===== src/rtl/rptr_ctrl_fwft.sv =====
// Read-domain pointer controller for the dual-clock FIFO: binary/Gray read pointer,
// RAM read strobe/address, registered status flags, and standard or FWFT presentation.
module rptr_ctrl_fwft #(
    parameter int ASIZE     = 3,
    parameter int AE_THRESH = 1,
    parameter bit FWFT      = 1'b0
) (
    input  logic             rdclk,
    input  logic             in_resetn,
    input  logic             in_rd_en,
    input  logic [ASIZE:0]   sync_wptr_gray,
    output logic [ASIZE:0]   rptr_gray,
    output logic [ASIZE-1:0] rptr_binary_addr,
    output logic             ram_rd_en,
    output logic             out_valid,
    output logic             out_empty,
    output logic             out_almost_empty,
    output logic [ASIZE:0]   rd_count,
    output logic             out_underflow
);

    localparam int PW = ASIZE + 1;
    localparam logic [PW-1:0] AE_LIM = AE_THRESH[PW-1:0];

    function automatic logic [PW-1:0] bin2gray(input logic [PW-1:0] b);
        return b ^ (b >> 1);
    endfunction

    function automatic logic [PW-1:0] gray2bin(input logic [PW-1:0] g);
        logic [PW-1:0] b;
        b[PW-1] = g[PW-1];
        for (int i = PW - 2; i >= 0; i--) begin
            b[i] = b[i+1] ^ g[i];
        end
        return b;
    endfunction

    logic [PW-1:0] rptr_bin_r;
    logic [PW-1:0] rptr_gray_r;
    logic          mem_empty_r;
    logic          out_valid_r;
    logic          out_empty_r;
    logic          out_ae_r;
    logic [PW-1:0] rd_count_r;
    logic          out_underflow_r;

    logic          ram_rd_en_s;
    logic [PW-1:0] rptr_bin_nxt_s;
    logic [PW-1:0] rptr_gray_nxt_s;
    logic          mem_empty_nxt_s;
    logic [PW-1:0] count_nxt_s;
    logic          out_valid_nxt_s;
    logic          out_empty_nxt_s;
    logic          underflow_nxt_s;

    // Read strobe, next pointer, and next flag values for the selected read mode
    always_comb begin
        ram_rd_en_s     = 1'b0;
        out_valid_nxt_s = 1'b0;
        out_empty_nxt_s = 1'b1;
        underflow_nxt_s = 1'b0;
        if (FWFT) begin
            // Prefetch into an idle output register, or refill as the consumer takes the word
            ram_rd_en_s = ~mem_empty_r & (~out_valid_r | in_rd_en);
        end else begin
            ram_rd_en_s = in_rd_en & ~mem_empty_r;
        end
        rptr_bin_nxt_s  = rptr_bin_r + {{ASIZE{1'b0}}, ram_rd_en_s};
        rptr_gray_nxt_s = bin2gray(rptr_bin_nxt_s);
        mem_empty_nxt_s = (rptr_gray_nxt_s == sync_wptr_gray);
        count_nxt_s     = gray2bin(sync_wptr_gray) - rptr_bin_nxt_s;
        if (FWFT) begin
            if (ram_rd_en_s) begin
                out_valid_nxt_s = 1'b1;
            end else if (in_rd_en) begin
                out_valid_nxt_s = 1'b0;
            end else begin
                out_valid_nxt_s = out_valid_r;
            end
            out_empty_nxt_s = ~out_valid_nxt_s;
            underflow_nxt_s = in_rd_en & ~out_valid_r;
        end else begin
            out_valid_nxt_s = ram_rd_en_s;
            out_empty_nxt_s = mem_empty_nxt_s;
            underflow_nxt_s = in_rd_en & mem_empty_r;
        end
    end

    // Pointer and status registers
    always_ff @(posedge rdclk or negedge in_resetn) begin
        if (!in_resetn) begin
            rptr_bin_r      <= {PW{1'b0}};
            rptr_gray_r     <= {PW{1'b0}};
            mem_empty_r     <= 1'b1;
            out_valid_r     <= 1'b0;
            out_empty_r     <= 1'b1;
            out_ae_r        <= 1'b1;
            rd_count_r      <= {PW{1'b0}};
            out_underflow_r <= 1'b0;
        end else begin
            rptr_bin_r      <= rptr_bin_nxt_s;
            rptr_gray_r     <= rptr_gray_nxt_s;
            mem_empty_r     <= mem_empty_nxt_s;
            out_valid_r     <= out_valid_nxt_s;
            out_empty_r     <= out_empty_nxt_s;
            out_ae_r        <= (count_nxt_s <= AE_LIM);
            rd_count_r      <= count_nxt_s;
            out_underflow_r <= underflow_nxt_s;
        end
    end

    assign rptr_gray        = rptr_gray_r;
    assign rptr_binary_addr = rptr_bin_r[ASIZE-1:0];
    assign ram_rd_en        = ram_rd_en_s;
    assign out_valid        = out_valid_r;
    assign out_empty        = out_empty_r;
    assign out_almost_empty = out_ae_r;
    assign rd_count         = rd_count_r;
    assign out_underflow    = out_underflow_r;

endmodule


===== config.mk =====
export PLATFORM = asap7
export DESIGN_NAME = rptr_ctrl_fwft
export DESIGN_NICKNAME = d
export VERILOG_FILES = /design/src/rtl/rptr_ctrl_fwft.sv
export SDC_FILE = /design/constraint.sdc
export NUM_CORES = 1
export LEC_CHECK = 0
export BUFFER_PORTS_ARGS = -buffer_cell BUFx2_ASAP7_75t_R
export CAP_MARGIN = 20
export CORE_ASPECT_RATIO = 1.2
export CORE_MARGIN = 1
export CORE_UTILIZATION = 35
export CORNER = BC
export CTS_CLUSTER_DIAMETER = 15
export DETAILED_ROUTE_END_ITERATION = 8
export PLACE_DENSITY_LB_ADDON = 0.05
export SLEW_MARGIN = 20
export SYNTH_ARGS = -nofsm -noshare
export SYNTH_HDL_FRONTEND = slang
export SYNTH_SLANG_ARGS = --single-unit

===== constraint.sdc =====
# times in ps, capacitances in fF
create_clock -name rdclk -period 670 [get_ports rdclk]
set_input_delay 0 -clock rdclk [delete_from_list [all_inputs] [get_ports rdclk]]
set_output_delay 0 -clock rdclk [all_outputs]
set_load 0.5 [all_outputs]

## Word-level counts from Yosys, hierarchy flattened

Cells that the tools add are included.

- Word-level logic and storage cells: 18
- Input bits: 7
- Output and inout port bits: 16
- Register bits after elaboration: 16

- Bitwise logic cells: 7
- Eq/ne operators: 1
- $add $sub $neg: 2
- Magnitude comparators: 1

Operator list:

| kind | number |
|---|---|
| 4-bit by 1-bit adder with 4-bit output | 1 |
| 4-bit equality test | 1 |
| 4-bit by 1-bit <= comparator with 1-bit output (second input constant) | 1 |
| 4-bit subtractor | 1 |
| 4-bit by 3-bit XOR with 4-bit output | 1 |
| 1-bit XOR | 3 |
| 1-bit bitwise AND | 2 |
| 1-bit inverter | 1 |

## Logic depth before layout (Yosys ltp)

Gate-level depths: netlist of the first run.

- Word-level depth: 5
- Gate-level depth with buffers: 9
- Gate-level depth less buffers: 9

## Worst setup path before layout of the first run

No wires, ideal clock.

- Path type: register to register
- Start: register rptr_bin_r[0]
- End: register out_ae_r (netlist: out_almost_empty)
- Path slack: 452.2 ps
- Buffers on the path: 0
- Library setup time: 15.2 ps
- Data arrival time: 202.6 ps
- Cell stages (with the launch flop): 9
- Clock period less this slack: 217.8 ps
- Required time: 654.8 ps
- Path through: DFFASRHQNx1 OR2x2 OR2x4 AND2x2 INVx1 FAx1 XOR2x2 XNOR2x2 NOR3x2

- Word-level cells in the longest chain between the ends: 3

Ends and longest elaborated chain:

| what | line | RTL |
|---|---|---|
| start: declaration | 38 | `logic [PW-1:0] rptr_bin_r;` |
| start signal: assignment | 92 | `rptr_bin_r <= {PW{1'b0}};` |
| start signal: assignment | 101 | `rptr_bin_r <= rptr_bin_nxt_s;` |
| 4-bit by 1-bit adder with 4-bit output | 68 | `rptr_bin_nxt_s = rptr_bin_r + {{ASIZE{1'b0}}, ram_rd_en_s};` |
| net rptr_bin_nxt_s[1] | 48 | `logic [PW-1:0] rptr_bin_nxt_s;` |
| 4-bit subtractor | 71 | `count_nxt_s = gray2bin(sync_wptr_gray) - rptr_bin_nxt_s;` |
| net count_nxt_s[2] | 51 | `logic [PW-1:0] count_nxt_s;` |
| 4-bit by 1-bit <= comparator with 1-bit output | 106 | `out_ae_r <= (count_nxt_s <= AE_LIM);` |
| end signal: assignment | 106 |  |
| end: declaration | 43 | `logic out_ae_r;` |

The timed path passes the listed nets, and every way through them passes these cells.

## Worst setup path in the final report of the first run

- Start: register rptr_bin_r[1]
- End: register out_ae_r (netlist: out_almost_empty)

The elaborated chain is that of the path after synthesis.

==> metrics.md, run 1 <==
| Metric | Value |
|---|---|
| Min Tclk post-route | 227 ps |
| Switching share of power | 37.3% |
| RSZ-0062 raised after global routing | no |
| First-pass GRT wire length | 332 µm |
| Max Root-Sink Buffers | 2 |
| Seq/Total Area, Yosys | 45.7% |
| CTS tree | built |
| PwrDens | 13,800 mW/mm² |
| Mapped Area | 12.5 µm² |
| Residual DRC | 0 |
| Max incr delay on CP | 59 ps |
| Post-CTS resize count | 0 |
| Cell Area, Placed | 16.0 µm² |
| Max Cap Violations | 0 |
| Nets@finish | 136 |
| Hold Path Class | in2reg |
| Routed wl M3 | 95 µm |
| Initial Util | 37.1% |
| Most frequent cell after synthesis | INVx1 |
| Global route total overflow | 0 |
| Count of state elements after synthesis | 15 |
| Total GRT Usage | 4.27% |
| IO buf count | 22 |
| CTS root buffer | BUFx2 |
| Part of the power in combinational logic | 61.7% |
| Setup CP Type | reg2reg |
| Antenna Nets Post-Route | 0 |
| CTS H-tree depth | 1 |
| Number of clock sinks | 15 |
| Relative slew slack | 83.4% |
| # rows | 23 |
| Outcome | finished, final reports clean |
| Synth area leader | DFFASRHQNx1 |
| Fin area | 16.8 µm² |
| Post-synth top cells | INVx1 (19), DFFASRHQNx1 (15), XNOR2x2 (10) |
| Hold_ws | 2.70 ps |
| Cell variety after synth | 26 |
| Worst path cell trace | OR2x2, OR2x4, AND2x2, INVx1, FAx1, XOR2x2, XNOR2x2, NOR3x2 |
| Cell internal pwr | 0.146 mW |
| Yosys warning count | 1 |
| Largest cells by area after synthesis | DFFASRHQNx1 (46%), XNOR2x2 (13%), INVx1 (6.7%) |
| Synth Flop Type | DFFASRHQNx1 |
| Die area | 63.5 µm² |
| CP endpoint kind | flop |
| Clock Skews | 2.12 ps |
| Vias in the first global route | 786 |
| Initial DRC count | 28 |
| Final setup fails | 0 |
| First drt pass iteration count | 2 |
| Slowest CP cell | DFFASRHQNx1 |
| Peak supply drop | 6.50 mV |
| Async SR Flop Fraction | 100% |
| Antenna cells | 0 |
| Pin count of the biggest net entering global routing | 16 |
| CTS Buf Count | 3 |
| Clock Latency Late Sink | 31 ps |
| RePlAce Congestion | 0.461 |
| M4 routed WL | 11 µm |
| M2 wire length | 77 µm |
| Area growth syn-to-layout | 35.0% |
| Finished Core Util | 50.1% |
| Switching power total | 0.0868 mW |
| Crit Path Max Fanout | 6 |
| Die height | 8.53 µm |
| Share of cells above drive strength 1 | 47.2% |
| Post-Route WL | 196 µm |
| Total negative slack | 0 ps |
| Core outline area | 33.5 µm² |
| Yosys top cell area share | 45.7% |
| Die span in x | 7.44 µm |
| Worst path arrival time | 245 ps |
| Leakage | 8.25 nW |
| Routed via count | 780 |
| Io pins | 23 |
| Sequential cell fraction of total power | 30.3% |
| Clock Power Share | 7.9% |
| Vias per inst | 4.51 |
| Achievable Freq | 4400 MHz |
| Placement Setup Slack | 446 ps |
| Final setup margin | 443 ps |
| Cell count after synthesis | 80 |
| Slew Limit Fails | 0 |
| Worst EP required | 688 ps |
| Fin. Hold Viols | 0 |
| Slew @ Worst Pin | 53.2 ps |
| Clk slew on worst S/H paths | 19 ps |
| Startpoint Class | flop |
| WL/cell | 1.13 µm |
| DP HPWL | 165 µm |
| Final Cycle Share | 33.9% |
| Syn_area_per_cell | 0.156 µm² |
[path summary, 6_finish.rpt]
check / slack, ps / startpoint / end / cells past startpoint
max: 443 / rptr_bin_r[1]$_DFF_PN0_ / out_almost_empty$_DFF_PN1_ / 8
min: 3 / sync_wptr_gray[3] / rd_count[3]$_DFF_PN0_ / 4
max reg2reg: 443 / rptr_bin_r[1]$_DFF_PN0_ / out_almost_empty$_DFF_PN1_ / 8
min reg2reg: 54 / rptr_bin_r[3]$_DFF_PN0_ / rptr_gray[2]$_DFF_PN0_ / 1
max in group asynchronous: 633 / in_resetn / out_almost_empty$_DFF_PN1_ / 4
min in group asynchronous: 4 / in_resetn / rptr_bin_r[0]$_DFF_PN0_ / 4
[power by group through the flow]
stage / registers (mW) / logic (mW) / clock network, mW
after floorplan: 0.0703 / 0.117 / 0
after global placement: 0.0717 / 0.144 / 0
after detailed placement: 0.0718 / 0.144 / 0
after CTS: 0.0708 / 0.145 / 0.0189
after global routing: 0.0717 / 0.150 / 0.0202
final: 0.0705 / 0.144 / 0.0185
[kinds of logic (layout without fill, tap and decap cells)]
kind of cell	count (synthesis)	in the layout	synth area share [%]
adders and majority gates	1	1	1.64
and+or+nand+nor	17	17	14.8
xor gates and xnor gates	15	15	19.7
AOI/OAI and AO/OA	11	11	10.8
DFF	15	15	45.7
buffers and inverters	20	53	7.14
other	1	15	0.351
[registers in the layout (all words and copies together), names as in the netlist]
signal            flops
out_valid             1
rd_count              4
rptr_bin_r            4
mem_empty_r           1
rptr_gray             3
out_underflow         1
out_almost_empty      1
[worst max-delay path, delay by kind of cell (launching register included)]
kind / cells / cell delay, ps
simple gates: 4 / 73
xor+xnor: 2 / 56
flops: 1 / 59
buf+inv: 1 / 10
fa+ha+maj: 1 / 15
[placed cells by master (no fill, tap or decap)]
master        n
XOR2x2        2
INVx1        19
AND3x1        1
AO21x1        3
OR2x4         1
AND4x2        1
NOR2x1        1
AND2x2        4
BUFx2        33
XNOR2x2      10
DFFASRHQNx1  15
OR3x2         1
FAx1          1
NAND2x1       4
TIEHIx1      15
OA211x2       1
NOR3x2        1
AND4x1        1
OAI21x1       2
AO32x1        2
OR2x2         1
NAND2x2       1
AO221x2       1
XNOR2x1       3
OA21x2        1
AO31x2        1
INVx2         1
[per-stage QoR]
step | total power, mW | std cells
floorplan | 0.187 | 94
global placement | 0.216 | 162
detailed placement | 0.216 | 162
CTS | 0.235 | 173
global route | 0.242 | 173
finish | 0.232 | 173
[what timing repair did]
| action | 4_1_cts | 5_1_grt |
|---|---|---|
| setup buffers | 0 | 0 |
| hold endpoints to repair | 19 | 0 |
| hold buffers | 7 | 0 |
[layer usage]
layer,GRT usage (%),vias up,share of wire [%]
M1,-,315,-
M2,8.43,419,39
M3,8.39,34,48
M4,1.14,12,5.6
M5,3.08,0,6.1
M6,0,0,0
M7,0,-,0
[area by class of cell]
cell class | instances | area (µm²)
multi-input combinational | 44 | 5.83
inverter | 20 | 0.889
clock buffer | 4 | 0.292
tap | 46 | 1.34
sequential | 15 | 5.69
fill | 190 | 16.7
tie | 15 | 0.656
timing repair buffer | 29 | 2.11
(Power assumes the default switching activity.)
==> inputs of run 2 (changes only) <==
Settings changed: ABC_AREA set to 1.
Clock period 670 ps to 230 ps, I/O delays scaled along.
==> run 2 against run 1 <==
- clock skew grew 1.0 ps
- combinational power grew to 3.5 times the previous value
- clock power grew to 4.3 times the previous value
- area after synthesis grew 24%
- synthesized cell count grew 41%
- die area grew 17%
- power grew to 3.4 times the previous value
- sequential share of layout area shrank 5.6 points
- wire length grew 22%
- cell count grew 23%
- sequential power grew to 3.0 times the previous value
- utilization shrank 2.2 points
- critical path type unchanged
==> metrics.md, run 2 <==
| Metric | Value |
|---|---|
| DP HPWL | 208 µm |
| Routed via count | 954 |
| Outcome | finished, final reports clean |
| Busiest metal layer after global routing | M2 |
| Cell count after synthesis | 113 |
| PwrDens | 39,200 mW/mm² |
| Io pins | 23 |
| Leakage | 10.2 nW |
| Count of state elements after synthesis | 15 |
| M4 GRT Util | 0.929% |
| Final Cycle Share | 94.4% |
| Clk slew on worst S/H paths | 22 ps |
| WL/cell | 1.12 µm |
| Nets@finish | 170 |
| Global route total overflow | 0 |
| Vias in the first global route | 940 |
| Yosys top cell area share | 36.9% |
| Most frequent cells in the layout | BUFx2 (32), INVx1 (25), DFFASRHQNx1 (15), TIEHIx1 (15) |
| Initial DRC count | 1 |
| Fin. Hold Viols | 0 |
| Most frequent cell after synthesis | INVx1 |
| Clock Latency Late Sink | 33 ps |
| Vias per inst | 4.48 |
| Slew Limit Fails | 0 |
| Post-synth top cells | INVx1 (25), DFFASRHQNx1 (15), AOI21x1 (10), NAND2x1 (10), NOR2x1 (10) |
| Area growth syn-to-layout | 30.9% |
| Synth area leader | DFFASRHQNx1 |
| CP endpoint kind | flop |
| Die area | 74.6 µm² |
| Cell variety after synth | 24 |
| Total GRT Usage | 4.45% |
| Max Root-Sink Buffers | 2 |
| Grt M3 use | 8.81% |
| Global routing usage on M2 | 9.30% |
| CTS Buf Count | 3 |
| Residual DRC | 0 |
| Min Tclk post-route | 217 ps |
| Slowest CP cell | DFFASRHQNx1 |
| Bufs and invs on worst path | 2 |
| RePlAce Congestion | 0.489 |
| RSZ-0062 raised after global routing | no |
| Mapped Area | 15.4 µm² |
| Antenna Nets Post-Route | 0 |
| Fin area | 20.1 µm² |
| Hold_ws | 0.675 ps |
| Share of cells above drive strength 1 | 37.3% |
| Setup CP Type | reg2reg |
| Worst EP required | 258 ps |
| Final setup fails | 0 |
| Achievable Freq | 4610 MHz |
| Max incr delay on CP | 52 ps |
| Synth Flop Type | DFFASRHQNx1 |
| Async SR Flop Fraction | 100% |
| Peak supply drop | 5.26 mV |
| Largest cells by area after synthesis | DFFASRHQNx1 (37%), XOR2x2 (9.4%), AOI21x1 (7.6%) |
| Max Cap Violations | 0 |
| CTS H-tree depth | 1 |
| Top delay family on crit path | simple AND/OR/NAND/NOR gates |
| IO buf count | 22 |
| Syn_area_per_cell | 0.136 µm² |
| Relative slew slack | 83.7% |
| Post-Route WL | 239 µm |
| Startpoint Class | flop |
| First drt pass iteration count | 2 |
| Number of clock sinks | 15 |
| # fillers | 231 |
| Antenna cells | 0 |
| Slew @ Worst Pin | 52.3 ps |
| CTS tree | built |
| Initial Util | 36.6% |
| Core outline area | 42.1 µm² |
| Yosys warning count | 1 |
| Pin count of the biggest net entering global routing | 16 |
| Clock Skews | 3.16 ps |
| Cell Area, Placed | 19.1 µm² |
| Crit Path Max Fanout | 5 |
| Hold Path Class | in2reg |
| First-pass GRT wire length | 424 µm |
| Worst path arrival time | 245 ps |
| Commonest non-fill, non-tap cell in the layout | BUFx2 |
| CTS root buffer | BUFx2 |
| Seq/Total Area, Yosys | 36.9% |
| Total negative slack | 0 ps |
| Worst path cell trace | NAND2x2, NOR2x1, XOR2x2, INVx1, FAx1, INVx1, AOI21x1, NOR2x1, NAND2x1, AOI21x1 |
| Die height | 9.27 µm |
| Die span in x | 8.05 µm |
| # rows | 26 |
[run 2: cell count changes after synthesis, moves of 3 or more]
cell / change
AO21x1: -3
AOI21x1: +10
INVx1: +6
NAND2x1: +6
NAND2x2: +3
NAND3x1: +3
NOR2x1: +9
OAI21x1: +5
XNOR2x1: -3
XNOR2x2: -9
XOR2x2: +7
[run 2: worst reg2reg max path: cells and delay by family (launching register included)]
kind            cells  stage delay, ps
simple gates        4              59
compound gates      2              20
fa+ha+maj           1              24
buf+inv             2              24
flops               1              52
xor+xnor            1              34
[run 2: repair_timing]
action	CTS	global route
hold buffers	7	0
endpoints found under the hold margin	20	0
setup endpoints to repair	0	1
gates resized for setup	0	0
setup buffers	0	1
[run 2: path summary, 6_finish.rpt]
kind	startpoint	endpoint	slack, ps	depth (start not counted)
min in group asynchronous	in_resetn	rptr_gray[0]$_DFF_PN0_	4	4
max in group asynchronous	in_resetn	out_almost_empty$_DFF_PN1_	194	4
hold / removal	in_rd_en	out_valid$_DFF_PN0_	0.7	4
hold reg to reg	mem_empty_r$_DFF_PN1_	out_valid$_DFF_PN0_	54	2
setup / recovery	mem_empty_r$_DFF_PN1_	out_almost_empty$_DFF_PN1_	13	10
setup reg to reg	mem_empty_r$_DFF_PN1_	out_almost_empty$_DFF_PN1_	13	10
[run 2: metrics by stage]
step / instances / total power [mW] / worst slack (ps) / util [%]
after CTS: 212 / 0.794 / 5.01 / 47.7
after floorplan: 127 / 0.620 / 20.0 / -
after global placement: 201 / 0.710 / 13.7 / 45.4
final: 213 / 0.790 / 12.9 / 47.9
after global routing: 213 / 0.824 / 4.14 / 47.9
after detailed placement: 201 / 0.712 / 10.6 / 45.4
[run 2: power breakdown]
part	switching [mW]	total, mW	internal, mW
sequential	0.0420	0.211	0.169
combinational	0.255	0.499	0.244
clock	0.0331	0.0800	0.0468
total	0.330	0.790	0.460
[run 2: kinds of logic (layout without fill, tap and decap cells)]
group,after synthesis,count (layout),share of synthesized area (%)
AND/OR/NAND/NOR,37,37,26.2
buffers and inverters,30,64,9.66
AO/OA/AOI/OAI,17,17,12.9
flip-flops,15,15,36.9
XOR/XNOR,12,12,12.7
adder cells (fa/ha/maj),1,1,1.33
other,1,15,0.284
[run 2: layout make-up]
cell class | instances | area [µm²] | area share (%)
multi-input combinational | 67 | 8.18 | 40.6
timing repair buffer | 31 | 2.29 | 11.4
inverter | 29 | 1.37 | 6.80
clock buffer | 4 | 0.452 | 2.24
tie | 15 | 0.656 | 3.26
tap | 52 | 1.52 | 7.53
sequential | 15 | 5.69 | 28.2
[run 2: layer usage]
layer | up-vias | wire (µm)
M1 | 406 | -
M2 | 496 | 94
M3 | 39 | 120
M4 | 13 | 12
M5 | 0 | 12
M6 | 0 | 0
M7 | - | 0
==> inputs of run 3 (changes only) <==
Clock period 230 ps to 255 ps, I/O delays scaled along.
==> run 3 against run 2 <==
- utilization down 0.80 points
- sequential power down 9%
- power down 14%
- setup slack better by 20 ps
- die area unchanged
- global-route usage down 0.31 points
- register-to-register slack better by 20 ps
- sequential share of layout area up 0.48 points
- largest cell class unchanged
- maximum frequency down 2.2%
- non-clock buffer count down 2
- cell area down 1.7%
==> metrics.md, run 3 (synthesis results as in run 2) <==
| Metric | Value |
|---|---|
| Io pins | 23 |
| Die area | 74.6 µm² |
| Leakage | 9.83 nW |
| Slowest CP cell | DFFASRHQNx1 |
| Outcome | finished, final reports clean |
| Area growth syn-to-layout | 28.7% |
| Total negative slack | 0 ps |
| First-pass GRT wire length | 392 µm |
| Placement Setup Slack | 35.8 ps |
| Fin area | 19.8 µm² |
| PwrDens | 34,200 mW/mm² |
| Die span in x | 8.05 µm |
| First drt pass iteration count | 2 |
| Achievable Freq | 4510 MHz |
| Number of clock sinks | 15 |
| Max incr delay on CP | 56 ps |
| Residual DRC | 0 |
| Clk slew on worst S/H paths | 19 ps |
| CTS H-tree depth | 1 |
| Most frequent cells in the layout | BUFx2 (33), INVx1 (25), DFFASRHQNx1 (15), TIEHIx1 (15) |
| Min Tclk post-route | 222 ps |
| Total GRT Usage | 4.14% |
| Max Root-Sink Buffers | 2 |
| Startpoint Class | flop |
| R2r startpoint | mem_empty_r$_DFF_PN1_ |
| Footprint of the multi-input gates | 8.18 µm² |
| Routed via count | 943 |
| Setup CP Type | reg2reg |
| Fin. Hold Viols | 0 |
| Pin count of the biggest net entering global routing | 16 |
| Final setup margin | 33.1 ps |
| RePlAce Congestion | 0.489 |
| Initial DRC count | 8 |
| Worst EP required | 282 ps |
| Hold_ws | 3.11 ps |
| Top delay family on crit path | simple AND/OR/NAND/NOR gates |
| Initial Util | 36.6% |
| Final Cycle Share | 87.0% |
| Clock Skews | 2.01 ps |
| CP endpoint kind | flop |
| CTS tree | built |
| Nets@finish | 168 |
| Final setup fails | 0 |
| IO buf count | 22 |
| DP HPWL | 206 µm |
| # fillers | 233 |
| Hold path depth | 4 |
| CTS root buffer | BUFx2 |
| Peak supply drop | 3.81 mV |
| Worst Setup SP | mem_empty_r$_DFF_PN1_ |
| Share of cells above drive strength 1 | 36.5% |
| Worst path arrival time | 249 ps |
| Antenna Nets Post-Route | 0 |
| Clock Latency Late Sink | 31 ps |
| CTS Buf Count | 3 |
| Worst path cell trace | NAND2x2, NOR2x1, XOR2x2, INVx1, FAx1, INVx1, AOI21x1, NOR2x1, NAND2x1, AOI21x1 |
| RSZ-0062 raised after global routing | no |
| Commonest non-fill, non-tap cell in the layout | BUFx2 |
| WL/cell | 1.11 µm |
| Max Cap Violations | 0 |
| Crit Path Max Fanout | 5 |
| Hold Crit Start | in_rd_en |
| # rows | 26 |
| Vias per inst | 4.47 |
| Slew Limit Fails | 0 |
| Relative slew slack | 83.7% |
| Stages on worst setup path | 10 |
| Core outline area | 42.1 µm² |
| Global route total overflow | 0 |
| Cells on worst reg2reg path | 10 |
| Bufs and invs on worst path | 2 |
| Register Area | 5.69 µm² |
| Hold Path Class | in2reg |
| Die height | 9.27 µm |
| Cell Area, Placed | 19.0 µm² |
| Slew @ Worst Pin | 52.3 ps |
| Antenna cells | 0 |
| Vias in the first global route | 941 |
| Post-Route WL | 234 µm |
run 3: cell types whose count changed in the layout (fill, tap and decap cells not counted):
cell / change
BUFx12: -1
BUFx3: -2
BUFx2: +1
run 3: path summary, 6_finish.rpt:
check | endpoint | slack [ps]
max | out_almost_empty$_DFF_PN1_ | 33
min | out_valid$_DFF_PN0_ | 3
max reg2reg | out_almost_empty$_DFF_PN1_ | 33
min reg2reg | rptr_bin_r[3]$_DFF_PN0_ | 60
max in group asynchronous | out_almost_empty$_DFF_PN1_ | 219
min in group asynchronous | out_underflow$_DFF_PN0_ | 6
run 3: final cells by class:
class,instances,area share (%)
multi-input combinational,67,41.3
inverter,29,6.92
timing repair buffer,29,10.7
clock buffer,4,1.47
tie,15,3.31
sequential,15,28.7
tap,52,7.65
run 3: metal layers:
metal / global-route usage, % / vias up / wire length [µm]
M1: - / 402 / -
M2: 8.05 / 495 / 88
M3: 8.51 / 34 / 116
M4: 0.874 / 12 / 15
M5: 2.81 / 0 / 14
M6: 0 / 0 / 0
M7: 0 / - / 0
run 3: worst min-delay path: cells and delay by family:
kind,cells,cell delay [ps]
buf+inv,3,35
simple gates,1,13
run 3: repair_timing:
action / CTS / global route
setup buffers: 0 / 0
hold buffers: 7 / 0
gates resized for setup: 0 / 0
endpoints found under the hold margin: 19 / 0
run 3: metrics by stage:
stage	total power, mW	utilization [%]	instances
6_report	0.678	47.1	211
5_1_grt	0.708	47.1	211
4_1_cts	0.688	47.1	211
3_5_place_dp	0.637	45.2	200
3_3_place_gp	0.636	45.2	200
2_1_floorplan	0.559	-	127
run 3: where the power goes:
group | total (mW) | internal (mW) | leakage, nW | switching [mW]
clock network | 0.0482 | 0.0209 | 0.174 | 0.0273
registers | 0.192 | 0.153 | 1.74 | 0.0392
logic | 0.438 | 0.213 | 7.92 | 0.225
total | 0.678 | 0.386 | 9.83 | 0.292
